## src/rtl/cam_pkg.sv

```systemverilog
// Shared definitions for the camera capture path: input formats, verdict codes,
// overlay colours, colour-class thresholds, FSM states and the RGB332 packer.
package cam_pkg;

  localparam int FMT_RGB565 = 0;
  localparam int FMT_RGB444 = 1;

  typedef enum logic [1:0] {
    RES_NONE = 2'b00,
    RES_RED  = 2'b01,
    RES_BLUE = 2'b10
  } cam_result_e;

  localparam logic [7:0] OVL_RED  = 8'hE0;
  localparam logic [7:0] OVL_BLUE = 8'h03;
  localparam logic [7:0] OVL_NONE = 8'h00;
  localparam logic [7:0] OVL_MARK = 8'h1C;

  // Colour-class thresholds on RGB332 fields
  localparam logic [2:0] RED_R_MIN  = 3'd4;
  localparam logic [2:0] RED_G_MAX  = 3'd1;
  localparam logic [1:0] RED_B_MAX  = 2'd1;
  localparam logic [1:0] BLUE_B_MIN = 2'd2;
  localparam logic [2:0] BLUE_R_MAX = 3'd1;
  localparam logic [2:0] BLUE_G_MAX = 3'd2;

  // State name = byte expected on the next HREF-high sample
  typedef enum logic [1:0] {
    ST_IDLE,
    ST_WAIT_LINE,
    ST_BYTE0,
    ST_BYTE1
  } cam_state_e;

  function automatic logic [7:0] to_rgb332(input int fmt, input logic [7:0] b0,
                                           input logic [7:0] b1);
    if (fmt == FMT_RGB444) return {b0[3:1], b1[7:5], b1[3:2]};
    return {b0[7:5], b0[2:0], b1[4:3]};
  endfunction

endpackage

```

## src/rtl/cam_pixel_classify.sv

```systemverilog
// Combinational RGB332 colour classifier (red / blue / neither).
module cam_pixel_classify
  import cam_pkg::*;
(
  input  logic [7:0] pixel,
  output logic       is_red,
  output logic       is_blue
);

  logic [2:0] r;
  logic [2:0] g;
  logic [1:0] b;

  assign {r, g, b} = pixel;

  assign is_red  = (r >= RED_R_MIN) && (g <= RED_G_MAX) && (b <= RED_B_MAX);
  assign is_blue = (b >= BLUE_B_MIN) && (r <= BLUE_R_MAX) && (g <= BLUE_G_MAX);

endmodule

```

## src/rtl/cam_frame_capture.sv

```systemverilog
// Camera byte-bus capture: assembles two-byte pixels into RGB332, drives a
// frame-buffer write port and reports a per-frame red/blue verdict.
// Optional macro CAM_OVERLAY_EN replaces PIXEL_COLOR with class colours.
module cam_frame_capture
  import cam_pkg::*;
#(
  parameter int FMT       = 0,
  parameter int MAX_X     = 176,
  parameter int MAX_Y     = 144,
  parameter int COORD_W   = 10,
  parameter int SAMPLE_Y0 = 72,
  parameter int SAMPLE_Y1 = 73,
  parameter int THRESH    = 100,
  parameter int CNT_W     = 12
) (
  input  logic               PCLK,
  input  logic               RESET,
  input  logic [7:0]         D,
  input  logic               VSYNC,
  input  logic               HREF,
  output logic [7:0]         PIXEL_COLOR,
  output logic               W_EN,
  output logic [COORD_W-1:0] X,
  output logic [COORD_W-1:0] Y,
  output logic [1:0]         COLOR_RESULT,
  output logic               RESULT_VALID,
  output logic               LINE_ERR
);

  localparam logic [COORD_W-1:0] MAX_X_C  = COORD_W'(MAX_X);
  localparam logic [COORD_W-1:0] MAX_Y_C  = COORD_W'(MAX_Y);
  localparam logic [COORD_W-1:0] WIN_Y0_C = COORD_W'(SAMPLE_Y0);
  localparam logic [COORD_W-1:0] WIN_Y1_C = COORD_W'(SAMPLE_Y1);
  localparam logic [CNT_W-1:0]   THRESH_C = CNT_W'(THRESH);

  cam_state_e       state, state_next;
  logic             last_vsync, last_href;
  logic             vsync_rise, href_fall;
  logic             latch_b0, assemble, drop_half, frame_start, frame_end, line_end;
  logic             pix_done;
  logic [7:0]       byte0;
  logic [7:0]       pix_asm, pix_out;
  logic             is_red, is_blue, in_window;
  logic [CNT_W-1:0] red_cnt, blue_cnt;
  cam_result_e      verdict;

  assign vsync_rise = VSYNC & ~last_vsync;
  assign href_fall  = ~HREF & last_href;
  assign line_end   = href_fall && (state != ST_IDLE) && !vsync_rise;
  assign pix_asm    = to_rgb332(FMT, byte0, D);
  assign in_window  = (Y >= WIN_Y0_C) && (Y <= WIN_Y1_C);

  cam_pixel_classify u_classify (
    .pixel   (pix_asm),
    .is_red  (is_red),
    .is_blue (is_blue)
  );

`ifdef CAM_OVERLAY_EN
  // Overlay colour: class colour, or green marker for matches in the window
  always_comb begin
    pix_out = OVL_NONE;
    if ((is_red || is_blue) && in_window) pix_out = OVL_MARK;
    else if (is_red)                      pix_out = OVL_RED;
    else if (is_blue)                     pix_out = OVL_BLUE;
  end
`else
  assign pix_out = pix_asm;
`endif

  // Frame verdict from the accumulated class counts
  always_comb begin
    verdict = RES_NONE;
    if ((red_cnt > THRESH_C) && (red_cnt >= blue_cnt)) verdict = RES_RED;
    else if (blue_cnt > THRESH_C)                      verdict = RES_BLUE;
  end

  // FSM state register
  always_ff @(posedge PCLK) begin
    if (RESET) state <= ST_IDLE;
    else       state <= state_next;
  end

  // Next-state and per-cycle control decode; VSYNC rise overrides line activity
  always_comb begin
    state_next  = state;
    latch_b0    = 1'b0;
    assemble    = 1'b0;
    drop_half   = 1'b0;
    frame_start = 1'b0;
    frame_end   = 1'b0;
    if (vsync_rise) begin
      state_next  = ST_WAIT_LINE;
      frame_start = 1'b1;
      frame_end   = (state != ST_IDLE);
    end else begin
      case (state)
        ST_IDLE: state_next = ST_IDLE;
        ST_WAIT_LINE, ST_BYTE0: begin
          if (HREF) begin
            latch_b0   = 1'b1;
            state_next = ST_BYTE1;
          end else begin
            state_next = ST_WAIT_LINE;
          end
        end
        ST_BYTE1: begin
          if (HREF) begin
            assemble   = 1'b1;
            state_next = ST_BYTE0;
          end else begin
            drop_half  = 1'b1;
            state_next = ST_WAIT_LINE;
          end
        end
        default: state_next = ST_IDLE;
      endcase
    end
  end

  // Datapath: edge registers, write port, coordinates, line error, verdict
  always_ff @(posedge PCLK) begin
    if (RESET) begin
      last_vsync   <= 1'b0;
      last_href    <= 1'b0;
      byte0        <= '0;
      PIXEL_COLOR  <= '0;
      W_EN         <= 1'b0;
      pix_done     <= 1'b0;
      X            <= '0;
      Y            <= '0;
      LINE_ERR     <= 1'b0;
      COLOR_RESULT <= RES_NONE;
      RESULT_VALID <= 1'b0;
    end else begin
      last_vsync   <= VSYNC;
      last_href    <= HREF;
      W_EN         <= 1'b0;
      pix_done     <= 1'b0;
      RESULT_VALID <= 1'b0;
      if (latch_b0) byte0 <= D;
      if (assemble) begin
        PIXEL_COLOR <= pix_out;
        W_EN        <= (X < MAX_X_C) && (Y < MAX_Y_C);
        pix_done    <= 1'b1;
      end
      // X advances the cycle after the strobe; line/frame boundaries win over that
      if (frame_start) begin
        X        <= '0;
        Y        <= '0;
        LINE_ERR <= 1'b0;
      end else if (line_end) begin
        X <= '0;
        if (Y < MAX_Y_C) Y <= Y + 1'b1;
        if (drop_half) LINE_ERR <= 1'b1;
      end else if (pix_done && (X < MAX_X_C)) begin
        X <= X + 1'b1;
      end
      if (frame_end) begin
        COLOR_RESULT <= verdict;
        RESULT_VALID <= 1'b1;
      end
    end
  end

  // Saturating class counters over the window rows, cleared at frame end
  always_ff @(posedge PCLK) begin
    if (RESET || frame_end) begin
      red_cnt  <= '0;
      blue_cnt <= '0;
    end else if (assemble && in_window) begin
      if (is_red && (red_cnt != '1))   red_cnt  <= red_cnt + 1'b1;
      if (is_blue && (blue_cnt != '1)) blue_cnt <= blue_cnt + 1'b1;
    end
  end

endmodule
```

## config.mk

```make
export PLATFORM = asap7
export DESIGN_NAME = cam_frame_capture
export DESIGN_NICKNAME = d
export VERILOG_FILES = /design/src/rtl/cam_pkg.sv /design/src/rtl/cam_pixel_classify.sv /design/src/rtl/cam_frame_capture.sv
export SDC_FILE = /design/constraint.sdc
export NUM_CORES = 1
export LEC_CHECK = 0
export ABC_AREA = 1
export ABC_CLOCK_PERIOD_IN_PS = 230
export BUFFER_PORTS_ARGS = -buffer_cell BUFx3_ASAP7_75t_R
export CAP_MARGIN = 20
export CORE_MARGIN = 1
export CORE_UTILIZATION = 59
export CORNER = BC
export DETAILED_ROUTE_END_ITERATION = 7
export GPL_ROUTABILITY_DRIVEN = 0
export PLACE_DENSITY = 0.81
export SYNTH_ARGS = -nofsm -noshare
export SYNTH_HDL_FRONTEND = slang
export SYNTH_SLANG_ARGS = --single-unit
```

## constraint.sdc

```tcl
# times in ps, capacitances in fF
create_clock -name PCLK -period 230 [get_ports PCLK]
set_input_delay 11.5 -clock PCLK [delete_from_list [all_inputs] [get_ports PCLK]]
set_output_delay 11.5 -clock PCLK [all_outputs]
set_load 10 [all_outputs]
```

==> metrics.cfg, run 1 <==
[global_route]
grt_pass1_vias = 3792
globalRouteOverflowTotal = 0
grt_max_degree = 17
grt_pass1_wl_um = 1640
grt_use_total = 0.0905

[timing]
maxSlewHeadroom = 0.759
fmax_mhz = 4610
fin_crit_sh = 0.943
fin_worst_skew_ps = 4.62
fin_ws_ps = 13.0
setup_viol = 0
rsz0062_at_grt = no
finalHoldViolations = 0
worstMarginPinSlew_ps = 77.2
maxSlewViolCount = 0
fin_tns_setup_ps = 0
period_minus_slack_ps = 217

[routing]
viasPerCell = 6.16
wl_per_cell_um = 1.54
vias = 3826
drtIter0Drc = 68
first_pass_iters = 2
post-route-drc-count = 0
drt_wl_total_um = 957
ant_nets = 0

[critical_path]
critPathKind = flip-flop to flip-flop
critPathMaxFanout = 11
crit_arrival_ps = 253
rrSetupSlack_ps = 13
r2r_cells = 9
endpoint_kind = flip-flop
cp_data_required_time_ps = 266
r2r-start = state[1]$_SDFF_PP0_
startpoint_type = flip-flop
r2r-end = blue_cnt[10]$_SDFFE_PP0P_

[logic_synthesis]
syn-num-nets = 470
synthAdderAreaFrac = 0.00941
ys_types = 32
synthSimpleGateAreaFrac = 0.318
synth_compound_area_frac = 0.177
yosysSeqAreaShare = 0.355
ys_ff_latch = 68
netlist_instances = 458
syn_area_um2 = 55.8
synth_area_per_cell_um2 = 0.122
synth_comb_area_leader = simple AND/OR/NAND/NOR gates
ys_warn_count = 1
synth_xor_area_frac = 0.0604

[cells_and_area]
nNetsFinal = 559
area_growth_pct = 17.5
diodes = 0
fillers = 448
final_cell_mix = NAND2x1 (78), INVx1 (74), DFFHQNx1 (68), BUFx3 (63), NOR2x1 (47)
drive_gt1_frac = 0.328
final_common_cell = NAND2x1

[clock_network]
tritoncts = done
clk_latency_ps = 47
htreeDepth = 3
cts_buffers = 9
cts_setup_buffers = 0
ctsRootBufferMaster = BUFx2
clockBufferDepth = 2
clkTransAtPathRegs_ps = 28
clock_sinks = 68

[die]
coreArea_um2 = 91.3
die_x_um = 11.7
io_pins = 45
start_util = 0.611
die_area_um2 = 137
die_h_um = 11.7
rows = 35

[placed_design]
pre_cts_slack_ps = 14.4
hpwlAfterDp_um = 742
port_buffers = 44

[hold_path]
hold_path_startpoint = D[3]
min_path_type = input port to flip-flop
whs_endpoint = PIXEL_COLOR[0]$_SDFFE_PP0P_
min_path_cells = 4

[power_and_ir_drop]
p_total_uw = 761
power.leakage_uw = 0.0433
power_density_mw_per_mm2 = 11600
peakVddDrop_mv = 4.22

[status]
status = finished, final reports clean

[flow_run]
max-cap-violations = 0

-- state kept, by name (all words and copies together) (netlist names), 2 cells and up --
name and cells:
state 2, red_cnt 12, PIXEL_COLOR 8, blue_cnt 12, Y 10, byte0 6
COLOR_RESULT 2, X 10
-- through the flow --
stage	utilization	hold slack [ps]	area, um2	cells
floorplan	-	13.7	55.8	458
global placement	0.686	26.5	62.6	582
detailed placement	0.686	26.7	62.6	582
CTS	0.717	0.0933	65.5	621
global route	0.718	0.0518	65.6	621
finish	0.718	1.71	65.6	621
-- cell type report --
class / instances / area [um2] / area share
Multi-Input combinational cell: 300 / 31.5 / 0.481
Sequential cell: 68 / 19.8 / 0.302
Timing Repair Buffer: 88 / 7.41 / 0.113
Inverter: 80 / 3.60 / 0.0549
Clock buffer: 9 / 0.656 / 0.0100
Clock inverter: 6 / 0.496 / 0.00756
Tap cell: 70 / 2.04 / 0.0311
-- logic make-up after synthesis --
kind of cell / Yosys count
AND/OR/NAND/NOR: 186
buffers and inverters: 90
AO/OA/AOI/OAI: 89
flip-flops: 68
XOR/XNOR: 21
adder cells (fa/ha/maj): 4
-- worst max path at each step --
stage | start | endpoint | slack (ps) | cells past startpoint
floorplan | Y[2]$_SDFFE_PP0P_ | Y[6]$_SDFFE_PP0P_ | 13 | 8
global placement | state[1]$_SDFF_PP0_ | blue_cnt[8]$_SDFFE_PP0P_ | 17 | 9
detailed placement | state[1]$_SDFF_PP0_ | blue_cnt[5]$_SDFFE_PP0P_ | 14 | 9
CTS | state[1]$_SDFF_PP0_ | blue_cnt[10]$_SDFFE_PP0P_ | 12 | 9
global route | state[1]$_SDFF_PP0_ | blue_cnt[6]$_SDFFE_PP0P_ | 3 | 9
finish | state[1]$_SDFF_PP0_ | blue_cnt[10]$_SDFFE_PP0P_ | 13 | 9
-- Yosys cell counts (all sizes together) --
library cell | number | area (um2)
INV | 80 | 3.59
NAND2 | 80 | 7.12
DFFHQN | 68 | 19.8
NOR2 | 50 | 4.55
AOI21 | 31 | 3.62
AND3 | 23 | 2.13
OAI21 | 20 | 2.33
AND2 | 17 | 1.49
XOR2 | 16 | 2.57
OA21 | 15 | 1.53
AO21 | 13 | 1.14
BUF | 10 | 0.860
NAND3 | 8 | 1.55
OA211 | 6 | 0.700
XNOR2 | 5 | 0.802
AND4 | 4 | 0.423
MAJ | 4 | 0.525
AND5 | 2 | 0.233
AOI22 | 2 | 0.292
AO22 | 1 | 0.131
NOR3 | 1 | 0.160
OAI22 | 1 | 0.146
OR4 | 1 | 0.102
-- routing by layer --
metal  up-vias  GRT usage  wire (um)
M5           0     0.0237         29
M4          35     0.0288         58
M7           -          0          0
M1        1613          -          -
M3         139      0.198        504
M2        2039      0.187        364
M6           0          0          0
-- critical path, stage by stage (launching register included) --
cell and delay [ps]:
DFFHQNx1 49, NOR2x1 21, AND3x4 29, NAND2x2 10
NOR2x1 11, NAND2x1 14, NOR2x2 21, INVx3 23
NAND2x1 10, AOI21x1 10
-- timing repair --
action | 4_1_cts | 5_1_grt
endpoints found under the setup margin | 0 | 6
resized for setup | 0 | 1
hold buffers | 24 | 0
endpoints found under the hold margin | 20 | 0
-- power by group --
part           switching (uW)  leakage (uW)  internal, uW
registers                4.09        0.0112           449
clock network             174      0.000750          69.4
logic                    35.5        0.0314          29.1
total                     214        0.0433           547
Note: power is estimated with default switching activity, not from simulation.
==> run 2, diff against run 1 <==
--- a/config.mk
+++ b/config.mk
@@ -10,11 +10,13 @@
 export BUFFER_PORTS_ARGS = -buffer_cell BUFx3_ASAP7_75t_R
 export CAP_MARGIN = 20
 export CORE_MARGIN = 1
-export CORE_UTILIZATION = 59
+export CORE_UTILIZATION = 60
 export CORNER = BC
 export DETAILED_ROUTE_END_ITERATION = 7
 export GPL_ROUTABILITY_DRIVEN = 0
-export PLACE_DENSITY = 0.81
+export PLACE_DENSITY = 0.82
 export SYNTH_ARGS = -nofsm -noshare
 export SYNTH_HDL_FRONTEND = slang
+export SYNTH_HIERARCHICAL = 1
+export SYNTH_MINIMUM_KEEP_SIZE = 0
 export SYNTH_SLANG_ARGS = --single-unit
==> run 2 against run 1 <==
Compared with the run above:
- core utilization rose by 0.098 points
- clock skew fell by 0.53 ps
- combinational power rose by 12%
- critical path depth fell by 1
- largest cell class unchanged
- count of clock-buffer cells in the layout rose by 5
- die area rose by 5.7%
- synthesized cell count rose by 7.9%
- critical endpoint is now blue_cnt[7]$_SDFFE_PP0P_
- sequential power barely moved
- clock power rose by 37%
- non-clock buffer count fell by 6
- critical path type unchanged
- flip-flop and latch count did not move
- power rose by 13%
==> metrics.cfg, run 2 <==
[clock_network]
htreeDepth = 3  ; unchanged
ctsRootBufferMaster = BUFx2
tritoncts = done
cts_setup_buffers = 0  ; unchanged
clk_latency_ps = 47  ; about the same
cts_buffers = 9  ; unchanged
clockBufferDepth = 2  ; unchanged
clkTransAtPathRegs_ps = 27  ; about the same
holdBufCountCts = 24  ; unchanged
clock_sinks = 68  ; unchanged
cts_resized = 0  ; unchanged

[logic_synthesis]
netlist_instances = 494  ; +7.9%
ys.flop_type = DFFHQNx1
syn_area_um2 = 60.6  ; +8.6%
synth_top_area_cell = DFFHQNx1
ys_warn_count = 33  ; +32
synthTopCellsByArea = DFFHQNx1 (33%), NAND2x1 (11%), NOR2x1 (7.9%)
yosysSeqAreaShare = 0.327  ; -0.0283
synth_area_per_cell_um2 = 0.123  ; +0.73%
yosys.area.top_type_share = 0.327  ; -0.0283
ys_types = 35  ; +9.4%
syn-num-nets = 506  ; +7.7%
yosys-top-cells-count = NAND2x1 (74), INVx1 (73), DFFHQNx1 (68), NOR2x1 (55), AOI21x1 (34)
synth_most_common_cell = NAND2x1
synthArstFlopShare = 0  ; unchanged
ys_ff_latch = 68  ; unchanged

[timing]
rsz0062_at_grt = no
maxSlewHeadroom = 0.768  ; +0.00938
fmax_mhz = 4820  ; +4.6%
fin_crit_sh = 0.902  ; -0.0416
worstMarginPinSlew_ps = 74.2  ; -3.00 ps
period_minus_slack_ps = 207  ; -9.58 ps
worst_hold_slack_ps = 5.93  ; +4.23 ps
fin_tns_setup_ps = 0  ; unchanged
finalHoldViolations = 0  ; unchanged
maxSlewViolCount = 0  ; unchanged
fin_worst_skew_ps = 4.08  ; -0.534 ps
setup_viol = 0  ; unchanged

[cells_and_area]
top_regs = blue_cnt: 12 flops, red_cnt: 12 flops
fillers = 512  ; +14%
drive_gt1_frac = 0.357  ; +0.0285
final_common_cell = NAND2x1
area_growth_pct = 15.1
final_cell_mix = NAND2x1 (74), INVx1 (73), DFFHQNx1 (68), BUFx3 (56), NOR2x1 (55)
fin_util = 0.719  ; +0.000981
diodes = 0  ; unchanged
fin_cells = 649  ; +4.5%
nNetsFinal = 584  ; +4.5%

[die]
io_pins = 45  ; unchanged
start_util = 0.624  ; +0.0135
rows = 36  ; +2.9%
die_area_um2 = 145  ; +5.7%
coreArea_um2 = 97.1  ; +6.3%
die_h_um = 12.1  ; +2.8%
die_x_um = 12.1  ; +2.8%

[routing]
first_pass_iters = 2  ; unchanged
drtIter0Drc = 36  ; -47%
viasPerCell = 6.16  ; about the same
vias = 4000  ; +4.5%
wl_m3_um = 516  ; +2.4%
m2Wirelength_um = 400  ; +9.9%
wl_per_cell_um = 1.57  ; +1.7%
drt_wl_total_um = 1020  ; +6.3%
ant_nets = 0  ; unchanged
m4RoutedLength_um = 73  ; +26%
post-route-drc-count = 0  ; unchanged

[global_route]
globalRouteOverflowTotal = 0  ; unchanged
grt_max_degree = 22  ; +5
grt_pass1_vias = 4007  ; +5.7%
grt_use_total = 0.0885  ; -0.00193
grt_pass1_wl_um = 1720  ; +5.4%

[critical_path]
cp_data_required_time_ps = 265  ; about the same
critPathKind = flip-flop to flip-flop
crit_arrival_ps = 242  ; -11 ps
endpoint_kind = flip-flop
critPathLaunch = blue_cnt[5]$_SDFFE_PP0P_
r2r-end = blue_cnt[7]$_SDFFE_PP0P_
critPathMaxFanout = 7  ; -4
r2r-start = blue_cnt[5]$_SDFFE_PP0P_
worstSetupEndpoint = blue_cnt[7]$_SDFFE_PP0P_
startpoint_type = flip-flop
rrSetupSlack_ps = 23  ; +10 ps
r2r_cells = 8  ; -1

[power_and_ir_drop]
power.leakage_uw = 0.0466  ; +7.5%
internal_power_uw = 646  ; +18%
pwr-share-clk = 0.387  ; +0.067
power_density_mw_per_mm2 = 12300  ; +5.7%
power_switching_uw = 211  ; -1.4%
switching_share = 0.246  ; -0.0348
comb_power_share = 0.084  ; about the same
power_frac_seq = 0.528  ; -0.067
peakVddDrop_mv = 3.57  ; -15%

[placed_design]
port_buffers = 44  ; unchanged
hpwlAfterDp_um = 753  ; +1.4%
place_inst = 608  ; +4.5%

[hold_path]
min_path_type = input port to flip-flop

[flow_run]
max-cap-violations = 0  ; unchanged

[status]
status = finished, final reports clean

[run 2: worst max-delay path: stages, from the launching register on]
cell and delay (ps):
DFFHQNx1 48, INVx1 21, AND3x4 28, NAND2x2 12
NOR2x1 14, NOR3x1 29, BUFx3 25, NAND2x1 8
AOI21x1 8
[run 2: logic make-up after synthesis]
kind of cell               after synthesis  share of synthesized area
xor gates and xnor gates                29                     0.0772
AOI/OAI and AO/OA                       98                      0.179
and+or+nand+nor                        199                      0.325
buffers and inverters                   99                     0.0892
DFF                                     68                      0.327
adders and majority gates                1                    0.00216
[run 2: through the flow]
stage / area (um2) / setup slack [ps] / power (uW)
2_1_floorplan: 60.6 / 33.0 / 520
3_3_place_gp: 66.2 / 30.5 / 532
3_5_place_dp: 66.2 / 28.3 / 532
4_1_cts: 69.7 / 25.6 / 856
5_1_grt: 69.8 / 16.6 / 875
6_report: 69.8 / 22.6 / 856
[run 2: routing by layer]
layer,global-route usage,part of all wire,vias up
M1,-,-,1691
M2,0.184,0.39,2110
M3,0.188,0.51,163
M4,0.0329,0.072,36
M5,0.0241,0.026,0
M6,0,0,0
M7,0,0,-
[run 2: power by group through the flow]
stage	clock network [uW]	registers, uW	logic (uW)
detailed placement	0	470	62.0
global route	347	453	75.1
CTS	332	452	71.2
finish	332	452	72.2
floorplan	0	470	49.5
global placement	0	470	61.5
[run 2: area by class of cell]
cell class | count | area, um2 | share of cell area
Clock buffer | 14 | 1.59 | 0.0228
Timing Repair Buffer | 82 | 6.87 | 0.0984
Clock inverter | 2 | 0.146 | 0.00209
Inverter | 84 | 3.86 | 0.0554
Sequential cell | 68 | 19.8 | 0.284
Multi-Input combinational cell | 327 | 35.4 | 0.507
Tap cell | 72 | 2.10 | 0.0301
[run 2: how the worst min path moves through the flow]
| stage | slack [ps] | cells past startpoint | startpoint | to |
|---|---|---|---|---|
| finish | 6 | 4 | D[6] | byte0[6]$_SDFFE_PP0P_ |
| global route | 2 | 4 | D[6] | byte0[6]$_SDFFE_PP0P_ |
| CTS | 0.2 | 4 | RESET | pix_done$_SDFF_PP0_ |
| detailed placement | 26 | 2 | RESET | last_href$_SDFF_PP0_ |
| global placement | 25 | 2 | RESET | last_href$_SDFF_PP0_ |
| floorplan | 9 | 1 | RESET | last_href$_SDFF_PP0_ |
==> run 3, diff against run 2 <==
--- a/config.mk
+++ b/config.mk
@@ -5,16 +5,15 @@
 export SDC_FILE = /design/constraint.sdc
 export NUM_CORES = 1
 export LEC_CHECK = 0
-export ABC_AREA = 1
 export ABC_CLOCK_PERIOD_IN_PS = 230
 export BUFFER_PORTS_ARGS = -buffer_cell BUFx3_ASAP7_75t_R
 export CAP_MARGIN = 20
 export CORE_MARGIN = 1
-export CORE_UTILIZATION = 60
+export CORE_UTILIZATION = 59
 export CORNER = BC
 export DETAILED_ROUTE_END_ITERATION = 7
 export GPL_ROUTABILITY_DRIVEN = 0
-export PLACE_DENSITY = 0.82
+export PLACE_DENSITY = 0.88
 export SYNTH_ARGS = -nofsm -noshare
 export SYNTH_HDL_FRONTEND = slang
 export SYNTH_HIERARCHICAL = 1
==> run 3 against run 2 <==
Compared with the run above:
- maximum frequency decreased by 6.8%
- register-to-register slack got worse by 15 ps
- combinational power decreased by 11%
- critical path depth decreased by 2
- count of clock-buffer cells in the layout decreased by 2
- via count decreased by 6.1%
==> metrics.cfg, run 3 <==
[logic_synthesis]
yosys.area.top_type_share = 0.391  ; +0.0644
synth_most_common_cell = DFFHQNx1
ys_types = 41  ; +17%
yosysSeqAreaShare = 0.391  ; +0.0644
ys_warn_count = 33  ; unchanged
synth_top_area_cell = DFFHQNx1
yosys-top-cells-count = DFFHQNx1 (68), INVx1 (67), NAND2x1 (26), AND2x2 (24), AND3x1 (22)
ys_ff_latch = 68  ; unchanged
ys.flop_type = DFFHQNx1
netlist_instances = 393  ; -20%
syn-num-nets = 405  ; -20%
synthTopCellsByArea = DFFHQNx1 (39%), INVx1 (5.8%), XNOR2x2 (4.7%)
syn_area_um2 = 50.7  ; -16%
synth_area_per_cell_um2 = 0.129  ; +5.0%
synthArstFlopShare = 0  ; unchanged

[clock_network]
cts_resized = 0  ; unchanged
cts_buffers = 9  ; unchanged
clockBufferDepth = 2  ; unchanged
clkTransAtPathRegs_ps = 29  ; +2 ps
ctsRootBufferMaster = BUFx2
htreeDepth = 3  ; unchanged
clock_sinks = 68  ; unchanged
cts_setup_buffers = 0  ; unchanged
holdBufCountCts = 24  ; unchanged
clk_latency_ps = 48  ; about the same
tritoncts = done

[placed_design]
postPlaceCellArea_um2 = 58.7  ; -11%
pre_cts_slack_ps = 10.9  ; -17.4 ps
hpwlAfterDp_um = 703  ; -6.6%
port_buffers = 44  ; unchanged

[global_route]
grt_pass1_vias = 3725  ; -7.0%
grt_pass1_wl_um = 1630  ; -5.2%
grt_max_degree = 22  ; unchanged
grt_use_total = 0.101  ; +0.0124
globalRouteOverflowTotal = 0  ; unchanged

[timing]
fin_ws_ps = 7.53  ; -15.1 ps
fin_crit_sh = 0.967  ; +0.0655
fin_tns_setup_ps = 0  ; unchanged
rsz0062_at_grt = no
fmax_mhz = 4500  ; -6.8%
maxSlewViolCount = 0  ; unchanged
period_minus_slack_ps = 222  ; +15.1 ps
finalHoldViolations = 0  ; unchanged
maxSlewHeadroom = 0.730  ; -0.0384
setup_viol = 0  ; unchanged
fin_worst_skew_ps = 4.10  ; +0.0138 ps
worstMarginPinSlew_ps = 86.5  ; +12.3 ps

[critical_path]
critPathLaunch = state[1]$_SDFF_PP0_
endpoint_kind = flip-flop
rrSetupSlack_ps = 8  ; -15 ps
critPathKind = flip-flop to flip-flop
r2r-start = state[1]$_SDFF_PP0_
worstSetupEndpoint = Y[7]$_SDFFE_PP0P_
startpoint_type = flip-flop
r2r_cells = 6  ; -2
cp_data_required_time_ps = 266  ; about the same
r2r-end = Y[7]$_SDFFE_PP0P_
critPathMaxFanout = 6  ; -1
crit_arrival_ps = 258  ; +16 ps

[routing]
vias = 3756  ; -6.1%
drtIter0Drc = 38  ; +5.6%
wl_per_cell_um = 1.75  ; +12%
drt_wl_total_um = 993  ; -2.4%
first_pass_iters = 6  ; +4
viasPerCell = 6.62  ; +7.5%
post-route-drc-count = 0  ; unchanged
ant_nets = 0  ; unchanged

[flow_run]
max-cap-violations = 0  ; unchanged

[die]
die_area_um2 = 127  ; -13%
die_x_um = 11.3  ; -6.5%
die_h_um = 11.3  ; -6.5%
rows = 34  ; -5.6%
start_util = 0.598  ; -0.0268
coreArea_um2 = 84.8  ; -13%
io_pins = 45  ; unchanged

[cells_and_area]
diodes = 0  ; unchanged
final_cell_mix = BUFx3 (86), DFFHQNx1 (66), INVx1 (65), BUFx2 (33), NAND2x1 (26)
fillers = 363  ; -29%
nNetsFinal = 506  ; -13%
fin_util = 0.740  ; +0.0210
area_growth_pct = 23.8
top_regs = blue_cnt: 12 flops, red_cnt: 12 flops
fin_area_um2 = 62.7  ; -10%
drive_gt1_frac = 0.451  ; +0.0939
final_common_cell = BUFx3

[power_and_ir_drop]
power.leakage_uw = 0.0455  ; -2.3%
power_density_mw_per_mm2 = 14300  ; +17%
peakVddDrop_mv = 5.54  ; +55%
p_total_uw = 898  ; +4.8%

[status]
status = finished, final reports clean

[hold_path]
min_path_type = input port to flip-flop

## run 3: how the worst min path moves through the flow
stage	cells after the start	slack, ps	from	endpoint
after detailed placement	2	22	RESET	state[0]$_SDFF_PP0_
after global routing	4	0.5	HREF	last_href$_SDFF_PP0_
after CTS	4	1	HREF	last_href$_SDFF_PP0_
after floorplan	1	6	RESET	state[0]$_SDFF_PP0_
after global placement	2	22	RESET	state[0]$_SDFF_PP0_
final	4	3	HREF	last_href$_SDFF_PP0_
## run 3: per-layer routing
layer | up-vias | global-route usage | routed length, um
M1 | 1504 | - | -
M2 | 1992 | 0.204 | 349
M3 | 215 | 0.217 | 520
M4 | 45 | 0.0391 | 95
M5 | 0 | 0.0305 | 28
M6 | 0 | 0 | 0
M7 | - | 0 | 0
## run 3: cell families after synthesis
logic type / Yosys count / share of synthesized area
AO/OA/AOI/OAI: 66 / 0.154
buffers and inverters: 88 / 0.0898
flip-flops: 68 / 0.391
XOR/XNOR: 26 / 0.0826
adder cells (fa/ha/maj): 1 / 0.00259
AND/OR/NAND/NOR: 144 / 0.280
## run 3: cell type report
| cell class | instances | area, um2 | share of cell area |
|---|---|---|---|
| inverters | 68 | 3.06 | 0.0488 |
| repair buffers | 110 | 9.27 | 0.148 |
| clock inverters | 4 | 0.598 | 0.00953 |
| flip-flops and latches | 68 | 19.9 | 0.317 |
| multi-input cells | 237 | 26.3 | 0.419 |
| clock buffers | 12 | 1.65 | 0.0263 |
| well taps | 68 | 1.98 | 0.0316 |
## run 3: critical path: stages, from the launching register on
cell      delay (ps)
DFFHQNx1          58
AND2x4            25
OR4x2             33
OR3x2             26
OR3x2             30
OR3x1             27
AOI21x1           10
## run 3: where the power goes
group | internal [uW] | leakage (uW) | switching [uW]
Sequential | 449 | 0.0113 | 4.22
Clock | 193 | 0.00170 | 188
Combinational | 31.3 | 0.0325 | 32.6
## run 3: per-stage QoR
step	cells	hold WS, ps
after floorplan	393	6.23
after global placement	527	21.8
after detailed placement	527	22.2
after CTS	567	1.20
after global routing	567	0.473
final	567	2.60
